$ cat config.mk
export PLATFORM = asap7
export DESIGN_NAME = iso_sr_controller_flat
export DESIGN_NICKNAME = d
export VERILOG_FILES = /design/src/rtl/iso_sr_controller_pkg.sv /design/src/rtl/iso_sr_controller_if.sv /design/src/rtl/iso_sr_controller_lane.sv /design/src/rtl/iso_sr_controller.sv /design/src/flat_wrapper.sv
export SDC_FILE = /design/constraint.sdc
export NUM_CORES = 1
export LEC_CHECK = 0
export BUFFER_PORTS_ARGS = -buffer_cell BUFx2_ASAP7_75t_R
export CAP_MARGIN = 5
export CELL_PAD_IN_SITES_DETAIL_PLACEMENT = 1
export CELL_PAD_IN_SITES_GLOBAL_PLACEMENT = 1
export CORE_ASPECT_RATIO = 1.1
export CORE_MARGIN = 1.5
export CORE_UTILIZATION = 47
export CORNER = TC
export CTS_CLUSTER_DIAMETER = 40
export DETAILED_ROUTE_END_ITERATION = 12
export GPL_ROUTABILITY_DRIVEN = 0
export PLACE_DENSITY = 0.85
export SYNTH_ARGS = -nofsm -noshare
export SYNTH_HDL_FRONTEND = slang
export SYNTH_SLANG_ARGS = --single-unit
$ cat constraint.sdc
# times in ps, capacitances in fF
create_clock -name clk -period 310 [get_ports clk]
set_input_delay 15.5 -clock clk [delete_from_list [all_inputs] [get_ports clk]]
set_output_delay 15.5 -clock clk [all_outputs]
set_load 5 [all_outputs]
$ cat src/rtl/iso_sr_controller_pkg.sv
// Shared types and helpers for the isolator shift-register controller.
// Frame geometry, FSM states and the aovf serial-order unpack.
package iso_pkg;

  localparam int ISO_NUM_SLOTS  = 4;
  localparam int ISO_FRAME_BITS = 8;

  typedef enum logic [1:0] {
    ST_IDLE,
    ST_SHIFT,
    ST_LATCH,
    ST_GAP
  } iso_sr_state_t;

  typedef struct packed {
    logic [ISO_NUM_SLOTS-1:0] r;
    logic [ISO_NUM_SLOTS-1:0] l;
  } iso_aovf_t;

  // Serial order interleaves slots: bit 2n is left, 2n+1 is right.
  function automatic iso_aovf_t iso_unpack_aovf(
    input logic [ISO_FRAME_BITS-1:0] w
  );
    iso_aovf_t a;
    for (int n = 0; n < ISO_NUM_SLOTS; n++) begin
      a.l[n] = w[2*n];
      a.r[n] = w[2*n+1];
    end
    return a;
  endfunction

endpackage

$ cat src/rtl/iso_sr_controller_if.sv
// Serial link between the controller and the isolator board chain.
// master = FPGA controller, slave = isolator serializer/deserializer.
interface iso_sr_if;

  logic mclk;
  logic srclk;
  logic dmcs;
  logic amcs;
  logic clksel;
  logic dirchan;
  logic aovf;

  modport master (
    output mclk, srclk, dmcs, amcs, clksel,
    input  dirchan, aovf
  );

  modport slave (
    input  mclk, srclk, dmcs, amcs, clksel,
    output dirchan, aovf
  );

endinterface

$ cat src/rtl/iso_sr_controller_lane.sv
// One 8-bit shift lane: parallel load for the out path,
// MSB-first shift with serial fill for both out and in paths.
module iso_sr_lane
  import iso_pkg::*;
(
  input  logic                      clk,
  input  logic                      reset,
  input  logic                      load_i,
  input  logic                      shift_i,
  input  logic [ISO_FRAME_BITS-1:0] par_i,
  input  logic                      din_i,
  output logic                      dout_o,
  output logic [ISO_FRAME_BITS-1:0] q_o
);

  logic [ISO_FRAME_BITS-1:0] sr_q;

  always_ff @(posedge clk) begin
    if (!reset) begin
      sr_q <= '0;
    end else if (load_i) begin
      sr_q <= par_i;
    end else if (shift_i) begin
      sr_q <= {sr_q[ISO_FRAME_BITS-2:0], din_i};
    end
  end

  assign dout_o = sr_q[ISO_FRAME_BITS-1];
  assign q_o    = sr_q;

endmodule

$ cat src/rtl/iso_sr_controller.sv
// Free-running frame controller for the isolator 74xx shift chain.
// Define ISO_SR_STATUS_FILTER_EN to debounce slot_dir/slot_chan.
module iso_sr_controller
  import iso_pkg::*;
#(
  parameter int CLK_DIV   = 2,
  parameter int FRAME_GAP = 4
) (
  input  logic                     clk,
  input  logic                     reset,
  input  logic [ISO_NUM_SLOTS-1:0] dmcs_par,
  input  logic [ISO_NUM_SLOTS-1:0] amcs_par,
  input  logic [ISO_NUM_SLOTS-1:0] clksel_par,
  iso_sr_if.master                 iso,
  output logic [ISO_NUM_SLOTS-1:0] slot_dir,
  output logic [ISO_NUM_SLOTS-1:0] slot_chan,
  output logic [ISO_NUM_SLOTS-1:0] aovfl,
  output logic [ISO_NUM_SLOTS-1:0] aovfr,
  output logic                     cfg_applied,
  output logic                     status_valid
);

  localparam int PW = $clog2(2*CLK_DIV+1);
  localparam int GW = $clog2(FRAME_GAP+2);
  localparam int BW = $clog2(ISO_FRAME_BITS);
  localparam int NW = ISO_NUM_SLOTS;
  localparam int FW = ISO_FRAME_BITS;

  localparam logic [PW-1:0] PH_RISE  = PW'(CLK_DIV-1);
  localparam logic [PW-1:0] PH_LAST  = PW'(2*CLK_DIV-1);
  localparam logic [GW-1:0] GAP_LAST =
    GW'((FRAME_GAP > 0) ? FRAME_GAP-1 : 0);
  localparam logic [BW-1:0] BIT_TOP  = BW'(FW-1);

  iso_sr_state_t state_q;
  logic [PW-1:0] ph_q;
  logic [BW-1:0] bit_q;
  logic [GW-1:0] gap_q;
  logic          mclk_q, srclk_q;
  logic          cfg_q, sv_q;
  logic [NW-1:0] dir_q, chan_q, aovfl_q, aovfr_q;

`ifdef ISO_SR_STATUS_FILTER_EN
  logic [FW-1:0] prev_q;
  logic          prev_vld_q;
`endif

  logic          load, tx_shift, rx_shift;
  logic [FW-1:0] rx_dc, rx_ov;
  logic [FW-1:0] dm_q_unused, am_q_unused, cs_q_unused;
  logic          dc_dout_unused, ov_dout_unused;
  logic          dm_s, am_s, cs_s;
  iso_aovf_t     ovf;

  assign load     = (state_q == ST_IDLE);
  assign tx_shift = (state_q == ST_SHIFT) && (ph_q == PH_LAST);
  // In-lanes sample on the cycle mclk rises, before the isolator shifts.
  assign rx_shift = (state_q == ST_SHIFT) && (ph_q == PH_RISE);
  assign ovf      = iso_unpack_aovf(rx_ov);

  iso_sr_lane u_dm (
    .clk(clk), .reset(reset), .load_i(load), .shift_i(tx_shift),
    .par_i({{(FW-NW){1'b0}}, dmcs_par}), .din_i(1'b0),
    .dout_o(dm_s), .q_o(dm_q_unused)
  );

  iso_sr_lane u_am (
    .clk(clk), .reset(reset), .load_i(load), .shift_i(tx_shift),
    .par_i({{(FW-NW){1'b0}}, amcs_par}), .din_i(1'b0),
    .dout_o(am_s), .q_o(am_q_unused)
  );

  iso_sr_lane u_cs (
    .clk(clk), .reset(reset), .load_i(load), .shift_i(tx_shift),
    .par_i({{(FW-NW){1'b0}}, clksel_par}), .din_i(1'b0),
    .dout_o(cs_s), .q_o(cs_q_unused)
  );

  iso_sr_lane u_dc (
    .clk(clk), .reset(reset), .load_i(1'b0), .shift_i(rx_shift),
    .par_i('0), .din_i(iso.dirchan),
    .dout_o(dc_dout_unused), .q_o(rx_dc)
  );

  iso_sr_lane u_ov (
    .clk(clk), .reset(reset), .load_i(1'b0), .shift_i(rx_shift),
    .par_i('0), .din_i(iso.aovf),
    .dout_o(ov_dout_unused), .q_o(rx_ov)
  );

  always_ff @(posedge clk) begin
    if (!reset) begin
      state_q <= ST_IDLE;
      ph_q    <= '0;
      bit_q   <= '0;
      gap_q   <= '0;
      mclk_q  <= 1'b0;
      srclk_q <= 1'b0;
      cfg_q   <= 1'b0;
      sv_q    <= 1'b0;
      dir_q   <= '0;
      chan_q  <= '0;
      aovfl_q <= '0;
      aovfr_q <= '0;
`ifdef ISO_SR_STATUS_FILTER_EN
      prev_q     <= '0;
      prev_vld_q <= 1'b0;
`endif
    end else begin
      cfg_q <= 1'b0;
      sv_q  <= 1'b0;
      unique case (state_q)
        ST_IDLE: begin
          state_q <= ST_SHIFT;
          ph_q    <= '0;
          bit_q   <= BIT_TOP;
          mclk_q  <= 1'b0;
        end
        ST_SHIFT: begin
          if (ph_q == PH_RISE) mclk_q <= 1'b1;
          if (ph_q == PH_LAST) begin
            ph_q   <= '0;
            mclk_q <= 1'b0;
            if (bit_q == '0) begin
              state_q <= ST_LATCH;
              srclk_q <= 1'b1;
              cfg_q   <= 1'b1;
              aovfl_q <= ovf.l;
              aovfr_q <= ovf.r;
`ifdef ISO_SR_STATUS_FILTER_EN
              prev_q     <= rx_dc;
              prev_vld_q <= 1'b1;
              if (prev_vld_q && (prev_q == rx_dc)) begin
                chan_q <= rx_dc[FW-1:NW];
                dir_q  <= rx_dc[NW-1:0];
                sv_q   <= 1'b1;
              end
`else
              chan_q <= rx_dc[FW-1:NW];
              dir_q  <= rx_dc[NW-1:0];
              sv_q   <= 1'b1;
`endif
            end else begin
              bit_q <= bit_q - BW'(1);
            end
          end else begin
            ph_q <= ph_q + PW'(1);
          end
        end
        ST_LATCH: begin
          if (ph_q == PH_RISE) srclk_q <= 1'b0;
          if (ph_q == PH_LAST) begin
            ph_q    <= '0;
            gap_q   <= '0;
            state_q <= (FRAME_GAP == 0) ? ST_IDLE : ST_GAP;
          end else begin
            ph_q <= ph_q + PW'(1);
          end
        end
        ST_GAP: begin
          if (gap_q == GAP_LAST) state_q <= ST_IDLE;
          else gap_q <= gap_q + GW'(1);
        end
      endcase
    end
  end

  assign iso.mclk     = mclk_q;
  assign iso.srclk    = srclk_q;
  assign iso.dmcs     = dm_s;
  assign iso.amcs     = am_s;
  assign iso.clksel   = cs_s;
  assign slot_dir     = dir_q;
  assign slot_chan    = chan_q;
  assign aovfl        = aovfl_q;
  assign aovfr        = aovfr_q;
  assign cfg_applied  = cfg_q;
  assign status_valid = sv_q;

endmodule

$ cat src/flat_wrapper.sv
// flat-port wrapper written by rule: the top's interface ports become plain ports
module iso_sr_controller_flat import iso_pkg::*;
#(
  parameter int CLK_DIV   = 2,
  parameter int FRAME_GAP = 4
)
  (clk, reset, dmcs_par, amcs_par, clksel_par, slot_dir, slot_chan, aovfl, aovfr, cfg_applied, status_valid, iso_mclk, iso_srclk, iso_dmcs, iso_amcs, iso_clksel, iso_dirchan, iso_aovf);
  iso_sr_if iso_i ();
  input  logic clk;
  input  logic reset;
  input  logic [ISO_NUM_SLOTS-1:0] dmcs_par;
  input  logic [ISO_NUM_SLOTS-1:0] amcs_par;
  input  logic [ISO_NUM_SLOTS-1:0] clksel_par;
  output logic [ISO_NUM_SLOTS-1:0] slot_dir;
  output logic [ISO_NUM_SLOTS-1:0] slot_chan;
  output logic [ISO_NUM_SLOTS-1:0] aovfl;
  output logic [ISO_NUM_SLOTS-1:0] aovfr;
  output logic cfg_applied;
  output logic status_valid;
  output wire logic [$bits(iso_i.mclk)-1:0] iso_mclk;
  output wire logic [$bits(iso_i.srclk)-1:0] iso_srclk;
  output wire logic [$bits(iso_i.dmcs)-1:0] iso_dmcs;
  output wire logic [$bits(iso_i.amcs)-1:0] iso_amcs;
  output wire logic [$bits(iso_i.clksel)-1:0] iso_clksel;
  input wire logic [$bits(iso_i.dirchan)-1:0] iso_dirchan;
  input wire logic [$bits(iso_i.aovf)-1:0] iso_aovf;
  assign iso_mclk = iso_i.mclk;
  assign iso_srclk = iso_i.srclk;
  assign iso_dmcs = iso_i.dmcs;
  assign iso_amcs = iso_i.amcs;
  assign iso_clksel = iso_i.clksel;
  assign iso_i.dirchan = iso_dirchan;
  assign iso_i.aovf = iso_aovf;
  iso_sr_controller #(.CLK_DIV(CLK_DIV), .FRAME_GAP(FRAME_GAP)) u_core (.clk(clk), .reset(reset), .dmcs_par(dmcs_par), .amcs_par(amcs_par), .clksel_par(clksel_par), .iso(iso_i), .slot_dir(slot_dir), .slot_chan(slot_chan), .aovfl(aovfl), .aovfr(aovfr), .cfg_applied(cfg_applied), .status_valid(status_valid));
endmodule
* Word-level counts from Yosys, hierarchy flattened *
Index checks and enable logic that the tools add are counted.

word-level totals
  latch bits = 0
  input bits = 16
  register bits after elaboration = 70
  logic and storage cells = 82
  ROM bits = 0
  memories kept = 0
  output and inout bits = 23
  bits in writable memories = 0

operators by class
  muxes and demuxes = 27
  divide/modulo/power cells = 0
  add/sub/neg operators = 3
  eq/ne operators = 14
  shift operators = 0
  reductions and logical operators = 18
  bitwise gates (word level) = 1
  multipliers = 0
  magnitude comparators = 0

operator list
  operator                                               number
  2-to-1 mux 4 bit                                       6
  one-hot mux 3 bit (2 select lines)                     3
  2-to-1 mux 3 bit                                       5
  AND reduction 3 bit                                    4
  nonzero test 2 bit                                     5
  2-to-1 mux 2 bit                                       4
  inequality test 2 bit, second input constant           4
  one-hot mux 2 bit (4 select lines)                     1
  AND reduction 4 bit                                    2
  adder 3 x 1 -> 3 bit, second input constant            2
  == test 3 x 2 -> 1 bit, second input constant          2
  2-to-1 mux 1 bit                                       6
  inequality test 2 x 1 -> 1 bit, second input constant  3
  == test 2 bit, second input constant                   2
  one-hot mux 1 bit (2 select lines)                     2
  OR reduction 2 bit                                     2
  == test 3 x 1 -> 1 bit, second input constant          1
  logical NOT 3 bit                                      1
  inequality test 3 bit, second input constant           1
  subtractor 3 x 1 -> 3 bit, second input constant       1
  == test 2 x 1 -> 1 bit, second input constant          1
  logical AND 1 bit                                      2
  logical NOT 2 bit                                      1
  AND reduction 2 bit                                    1
  NOT 1 bit                                              1

* Logic depth before layout (Yosys ltp) *
Gate-level depths: netlist of the first run.

  depth in word-level cells = 4
  depth in mapped cells = 7
  mapped depth without buffers = 4

* Modules after synthesis *
Synthesis of the first run repeated with hierarchy kept, for this count alone.

second synthesis, totals
  cell total of the unflattened synthesis = 437
  area total of the unflattened synthesis = 52.911 um2

modules (own cells, without submodules)
  module             instances  sequential area each (um2)  cells an instance  area an instance (um2)
  iso_sr_lane        5          2.333                       55                 6.415
  iso_sr_controller  1          8.748                       162                20.835

* Least setup slack after synthesis of the first run *
No wires, ideal clock.

  path type = reg2reg
  start = register u_core.ph_q[0]
  end = register u_core.u_am.sr_q[4], in the netlist u_core.u_am.q_o[4]
  arrival time = 231.5 ps
  required time = 289.9 ps
  path buffers = 2
  stages on the path, launching flop included = 7
  library setup time = 20.1 ps
  clock period less this slack = 251.6 ps
  slack = 58.4 ps
  cell sequence = DFFHQNx1 -> OR2x6 -> OR4x1 -> BUFx6f -> BUFx12f -> NAND2x1 -> OA211x2

between the ends
  cells in the longest elaborated chain, start to end = 2

ends and longest elaborated chain
  item                    RTL line                      RTL
  start, declared         iso_sr_controller.sv:36       logic [PW-1:0] ph_q;
  start signal, assigned  iso_sr_controller.sv:147      ph_q <= ph_q + PW'(1);
  start signal, assigned  iso_sr_controller.sv:157      ph_q <= ph_q + PW'(1);
  == test 3 x 2 -> 1 bit  iso_sr_controller.sv:56       assign tx_shift = (state_q == ST_SHIFT) && (ph_q == PH_LAST);
  logical AND 1 bit       iso_sr_controller.sv:56
  end signal, assigned    iso_sr_controller_lane.sv:22  sr_q <= par_i;
  end signal, assigned    iso_sr_controller_lane.sv:24  sr_q <= {sr_q[ISO_FRAME_BITS-2:0], din_i};
  end, declared           iso_sr_controller_lane.sv:16  logic [ISO_FRAME_BITS-1:0] sr_q;

Every way passes these cells.
A chain may end at the register's enable or synchronous reset.

* Worst setup path after layout of the first run *
Same ends and word-level chain as after synthesis.

==> flow_metrics.env, run 1 <==
export IMPL_avgViaCountPerCell=6.19
export IMPL_fin_nets=408
export IMPL_path_buf_inv=1
export IMPL_cp_top_family="simple AND/OR/NAND/NOR gates"
export IMPL_p_per_area_nw_per_um2=9900
export IMPL_clockBufferDepth=2
export IMPL_placed_area_um2=48.7
export IMPL_synth_top_cell_area_share=0.454
export IMPL_setup_violations=0
export IMPL_diodes=0
export IMPL_synth_top_area_cell="DFFHQNx1"
export IMPL_m3WireLength_um=386
export IMPL_ys_seq_area_frac=0.454
export IMPL_slew_headroom=0.713
export IMPL_final_util=0.559
export IMPL_syn_to_final_growth_pct=15.2
export IMPL_cp_cell_sequence="OR2x6 > OR4x1 > BUFx3 > NAND2x1 > OA211x2"
export IMPL_final_cell_count_no_fill=471
export IMPL_clock_skew_ps=5.28
export IMPL_drc=0
export IMPL_numCtsBuffers=9
export IMPL_layout_setup_ws_ps=41.0
export IMPL_cts_resized=0
export IMPL_syn_cell_area_um2=45.0
export IMPL_fin_crit_ps=269
export IMPL_syn_num_nets=353
export IMPL_fin_crit_sh=0.868
export IMPL_worstMarginPinSlew_ps=91.9
export IMPL_rsz0062_at_grt="no"
export IMPL_cts_sinks=70
export IMPL_async_flop_share=0
export IMPL_gr_total_overflow=0
export IMPL_path_max_fanout=24
export IMPL_worstSetupPathType="register to register"
export IMPL_wirelength_um=800
export IMPL_reg2reg_from="u_core.ph_q[0]"
export IMPL_insertion_delay_ps=64
export IMPL_portBuffers=38
export IMPL_pre_cts_slack_ps=46.2
export IMPL_slowest_delay_ps=83
export IMPL_endpoint_kind="register"
export IMPL_core_um2=92.8
export IMPL_p_leak_nw=47.8
export IMPL_wire_per_inst_um=1.70
export IMPL_cp_arrival_ps=321
export IMPL_drive_gt1_frac=0.423
export IMPL_grtUsageTotal=0.0637
export IMPL_drv_cap=0
export IMPL_first_iter_violations=76
export IMPL_vias=2914
export IMPL_grt_first_pass_wirelength_um=1360
export IMPL_worstHoldStart="dmcs_par[0]"
export IMPL_wl_m2_um=337
export IMPL_r2r_end="u_core.u_am.q_o[4]"
export IMPL_clk_pin_slew_worst_paths_ps=35
export IMPL_drt_pass1_iter_count=3
export IMPL_drtAntennaViolNets=0
export IMPL_ys_warn_count=1
export IMPL_reg2reg_depth=5
export IMPL_cts_setup_buffers=0
export IMPL_rows=37
export IMPL_syn_inst=337
export IMPL_status="finished, final reports clean"
export IMPL_h_tree_depth=3
export IMPL_slew_viol_final=0
export IMPL_start_util=0.485
export IMPL_fin_setup_tns_ps=0
export IMPL_dieWidth_um=12.3
export IMPL_stdcell_area_um2=51.8
export IMPL_fp_dieArea_um2=164
export IMPL_start_kind="register"
export IMPL_synth_seq_cells=70
export IMPL_die_h_um=13.3
export IMPL_tritoncts="built"
export IMPL_holdWs_ps=5.80
export IMPL_placed_cells=436
export IMPL_hpwl_um=548
export IMPL_min_path_type="input port to register"
export IMPL_crit_required_ps=362
export IMPL_cp_slowest_cell="DFFHQNx1"
export IMPL_fmax_ghz=3.72
export IMPL_holdPathStages=4
export IMPL_grt_max_degree=32
export IMPL_power_uw=513
export IMPL_cts_root_buffer="BUFx2"
export IMPL_io_pins=39
export IMPL_ir_drop_mv=3.82
export IMPL_holdPathEnd="u_core.u_dm.q_o[0]"
export IMPL_hold_violations=0
export IMPL_grt_pass1_vias=2923
export IMPL_hold_buffers=16
export IMPL_wl_m4_um=51
export IMPL_ys_top_cells_by_area="DFFHQNx1 45%, OA211x2 15%, NAND2x1 10%"
export IMPL_ys_flop_type="DFFHQNx1"
export IMPL_syn_avg_cell_area_um2=0.134
export IMPL_reg2reg_slack_ps=41
export IMPL_synth_distinct_cells=31
[tightest hold or removal path: cells and delay by family]
| kind | cells | cell delay (ps) |
|---|---|---|
| buffers and inverters | 2 | 33 |
| and+or+nand+nor | 1 | 18 |
| AOI/OAI and AO/OA | 1 | 23 |
[routing by layer]
metal | track usage | part of all wire
M5 | 0.0259 | 0.030
M3 | 0.121 | 0.48
M2 | 0.143 | 0.42
M6 | 0 | 0
M7 | 0 | 0
M4 | 0.0226 | 0.064
[kinds of logic (layout without fill, tap and decap cells)]
group / after synthesis / count (layout) / synth area share
simple gates: 92 / 92 / 0.198
buf+inv: 87 / 147 / 0.112
compound gates: 85 / 85 / 0.227
flops: 70 / 70 / 0.454
xor+xnor: 2 / 2 / 0.00713
fa+ha+maj: 1 / 1 / 0.00292
[synth_stat cells, drive strengths merged (4+ instances only)]
master and number:
DFFHQN 70, INV 63, OA211 56, NAND2 54
BUF 24, AND2 11, AOI211 10, OA21 8
AO21 6, NOR2 5, OR3 5, OR4 4
[final cells by class]
cell class	count	area, um2
repair buffers	68	5.23
clock buffers	15	1.63
inverters	63	2.77
clock inverters	1	0.0729
multi-input cells	180	19.6
well taps	74	2.16
flip-flops and latches	70	20.4
fillers	649	41.0
[worst max-delay path by stage]
stage / cells past startpoint / end / slack (ps) / startpoint
4_1_cts: 5 / u_core.u_dm.q_o[6] / 43 / u_core.ph_q[0]
3_5_place_dp: 5 / u_core.u_dm.q_o[6] / 46 / u_core.ph_q[0]
6_report: 5 / u_core.u_am.q_o[4] / 41 / u_core.ph_q[0]
5_1_grt: 5 / u_core.u_dm.q_o[6] / 34 / u_core.ph_q[0]
2_1_floorplan: 6 / u_core.u_am.q_o[4] / 58 / u_core.ph_q[0]
3_3_place_gp: 5 / u_core.u_cs.q_o[7] / 51 / u_core.ph_q[0]
[sequential cells by signal, indices dropped and copies added (netlist names), 2 cells and up]
| signal | count |
|---|---|
| u_core.u_am.q_o | 8 |
| u_core.u_cs.q_o | 8 |
| u_core.u_dc.q_o | 8 |
| u_core.u_dm.q_o | 8 |
| u_core.u_ov.q_o | 8 |
| u_core.aovfl | 4 |
| u_core.aovfr | 4 |
| u_core.slot_chan | 4 |
| u_core.slot_dir | 4 |
| u_core.bit_q | 3 |
| u_core.gap_q | 3 |
| u_core.ph_q | 3 |
| u_core.state_q | 2 |
[power breakdown]
group          total, mW  switching, mW  internal [mW]
clock network      0.181         0.0927         0.0885
logic             0.0476         0.0228         0.0248
registers          0.284        0.00843          0.276
[cell usage in the layout (no fill, tap or decap), types with 5 or more instances in the layout]
cell	n
BUFx2	67
DFFHQNx1	70
AOI211x1	10
NAND2x1	54
AND2x2	10
OA211x2	56
INVx1	62
BUFx3	9
AO21x1	6
OR3x1	5
OA21x2	8
(Power assumes the default switching activity.)
==> run 2: changes to the inputs <==
--- a/config.mk
+++ b/config.mk
@@ -16,7 +16,8 @@
 export CTS_CLUSTER_DIAMETER = 40
 export DETAILED_ROUTE_END_ITERATION = 12
 export GPL_ROUTABILITY_DRIVEN = 0
-export PLACE_DENSITY = 0.85
+export GPL_TIMING_DRIVEN = 0
+export PLACE_DENSITY = 0.91
 export SYNTH_ARGS = -nofsm -noshare
 export SYNTH_HDL_FRONTEND = slang
 export SYNTH_SLANG_ARGS = --single-unit
==> flow_metrics.env, run 2 (synthesized netlist as in run 1, its figures left out) <==
export IMPL_status="finished, final reports clean"
export IMPL_worstSetupStartpoint="u_core.ph_q[0]"
export IMPL_io_pins=39
export IMPL_die_h_um=13.3
export IMPL_first_iter_violations=85
export IMPL_rows=37
export IMPL_start_util=0.485
export IMPL_grtUsageTotal=0.0674
export IMPL_worstMarginPinSlew_ps=68.9
export IMPL_grt_max_degree=11
export IMPL_holdWs_ps=6.47
export IMPL_clk_pin_slew_worst_paths_ps=34
export IMPL_placed_cells=449
export IMPL_tritoncts="built"
export IMPL_worstHoldStart="iso_aovf"
export IMPL_fin_nets=418
export IMPL_final_util=0.565
export IMPL_drc=0
export IMPL_reg2reg_slack_ps=39
export IMPL_hpwl_um=601
export IMPL_ir_drop_mv=2.20
export IMPL_core_um2=92.8
export IMPL_stdcell_area_um2=52.4
export IMPL_cts_sinks=70
export IMPL_numCtsBuffers=9
export IMPL_cts_root_buffer="BUFx2"
export IMPL_slew_headroom=0.785
export IMPL_reg2reg_from="u_core.ph_q[0]"
export IMPL_rsz0062_at_grt="no"
export IMPL_grt_pass1_vias=3080
export IMPL_portBuffers=38
export IMPL_clockBufferDepth=2
export IMPL_fin_crit_sh=0.874
export IMPL_wl_m4_um=59
export IMPL_dieWidth_um=12.3
export IMPL_final_cell_count_no_fill=479
export IMPL_wire_per_inst_um=1.79
export IMPL_fp_dieArea_um2=164
export IMPL_layout_common_cells="79 x BUFx2, 70 x DFFHQNx1, 62 x INVx1"
export IMPL_start_kind="register"
export IMPL_cp_arrival_ps=322
export IMPL_hold_violations=0
export IMPL_p_leak_nw=49.3
export IMPL_holdPathStages=4
export IMPL_drive_gt1_frac=0.435
export IMPL_r2r_end="u_core.u_cs.q_o[4]"
export IMPL_p_per_area_nw_per_um2=9320
export IMPL_syn_to_final_growth_pct=16.5
export IMPL_mostFrequentLayoutCell="BUFx2"
export IMPL_fin_setup_tns_ps=0
export IMPL_reg2reg_depth=6
export IMPL_wl_m2_um=356
export IMPL_vias=3077
export IMPL_layout_setup_ws_ps=38.9
export IMPL_clock_skew_ps=6.38
export IMPL_h_tree_depth=3
export IMPL_drtAntennaViolNets=0
export IMPL_cts_setup_buffers=0
export IMPL_path_max_fanout=10
export IMPL_m3WireLength_um=406
export IMPL_cts_resized=0
export IMPL_slew_viol_final=0
export IMPL_fmax_ghz=3.69
export IMPL_gr_total_overflow=0
export IMPL_drt_pass1_iter_count=2
export IMPL_avgViaCountPerCell=6.42
export IMPL_insertion_delay_ps=65
export IMPL_power_uw=489
export IMPL_wirelength_um=856
export IMPL_holdPathEnd="u_core.u_ov.q_o[0]"
export IMPL_grt_first_pass_wirelength_um=1430
export IMPL_num_fill_cells=657
export IMPL_crit_required_ps=361
export IMPL_setup_violations=0
export IMPL_min_path_type="input port to register"
export IMPL_endpoint_kind="register"
export IMPL_worstSetupPathType="register to register"
export IMPL_pre_cts_slack_ps=43.4
export IMPL_drv_cap=0
export IMPL_fin_crit_ps=271
export IMPL_diodes=0
export IMPL_placed_area_um2=49.9
==> run 2: changes by cell type in the layout (fill, tap and decap cells not counted), sizes merged <==
cell  delta
INV      -1
BUF      +9
==> run 2: worst max path at each step <==
stage                         end  slack, ps  depth (start not counted)
3_3_place_gp   u_core.u_cs.q_o[5]         47                          6
3_5_place_dp   u_core.u_cs.q_o[5]         43                          6
4_1_cts        u_core.u_cs.q_o[5]         39                          6
6_report       u_core.u_cs.q_o[4]         39                          6
5_1_grt        u_core.u_cs.q_o[4]         32                          6
2_1_floorplan  u_core.u_am.q_o[4]         58                          6
==> run 2: final cells by class <==
type                    count  area, um2  share of cell area
plain buffers              24       2.27              0.0434
flip-flops and latches     70       20.4               0.389
inverters                  63       2.77              0.0528
well taps                  74       2.16              0.0412
multi-input cells         180       19.6               0.373
repair buffers             54       3.94              0.0751
clock buffers              14       1.33              0.0253
==> run 2: what timing repair did <==
action	in CTS	in global routing
hold endpoints to repair	16	0
endpoints found under the setup margin	0	0
hold buffers	16	0
==> run 2: routing by layer <==
layer,global-route usage,vias to the layer above,part of all wire
M7,0,-,0
M6,0,0,0
M5,0.0261,0,0.039
M4,0.0270,36,0.069
M3,0.126,119,0.47
M2,0.152,1674,0.42
M1,-,1248,-
==> run 2: where the power goes <==
group / internal [mW] / switching, mW
sequential: 0.276 / 0.00855
clock: 0.0680 / 0.0877
combinational: 0.0253 / 0.0232
==> run 2: critical path, cell delays in order, from the launching register on <==
cell	delay [ps]
DFFHQNx1	83
OR2x6	42
OR4x1	44
BUFx6f	25
BUFx12f	21
NAND2x1	11
OA211x2	27
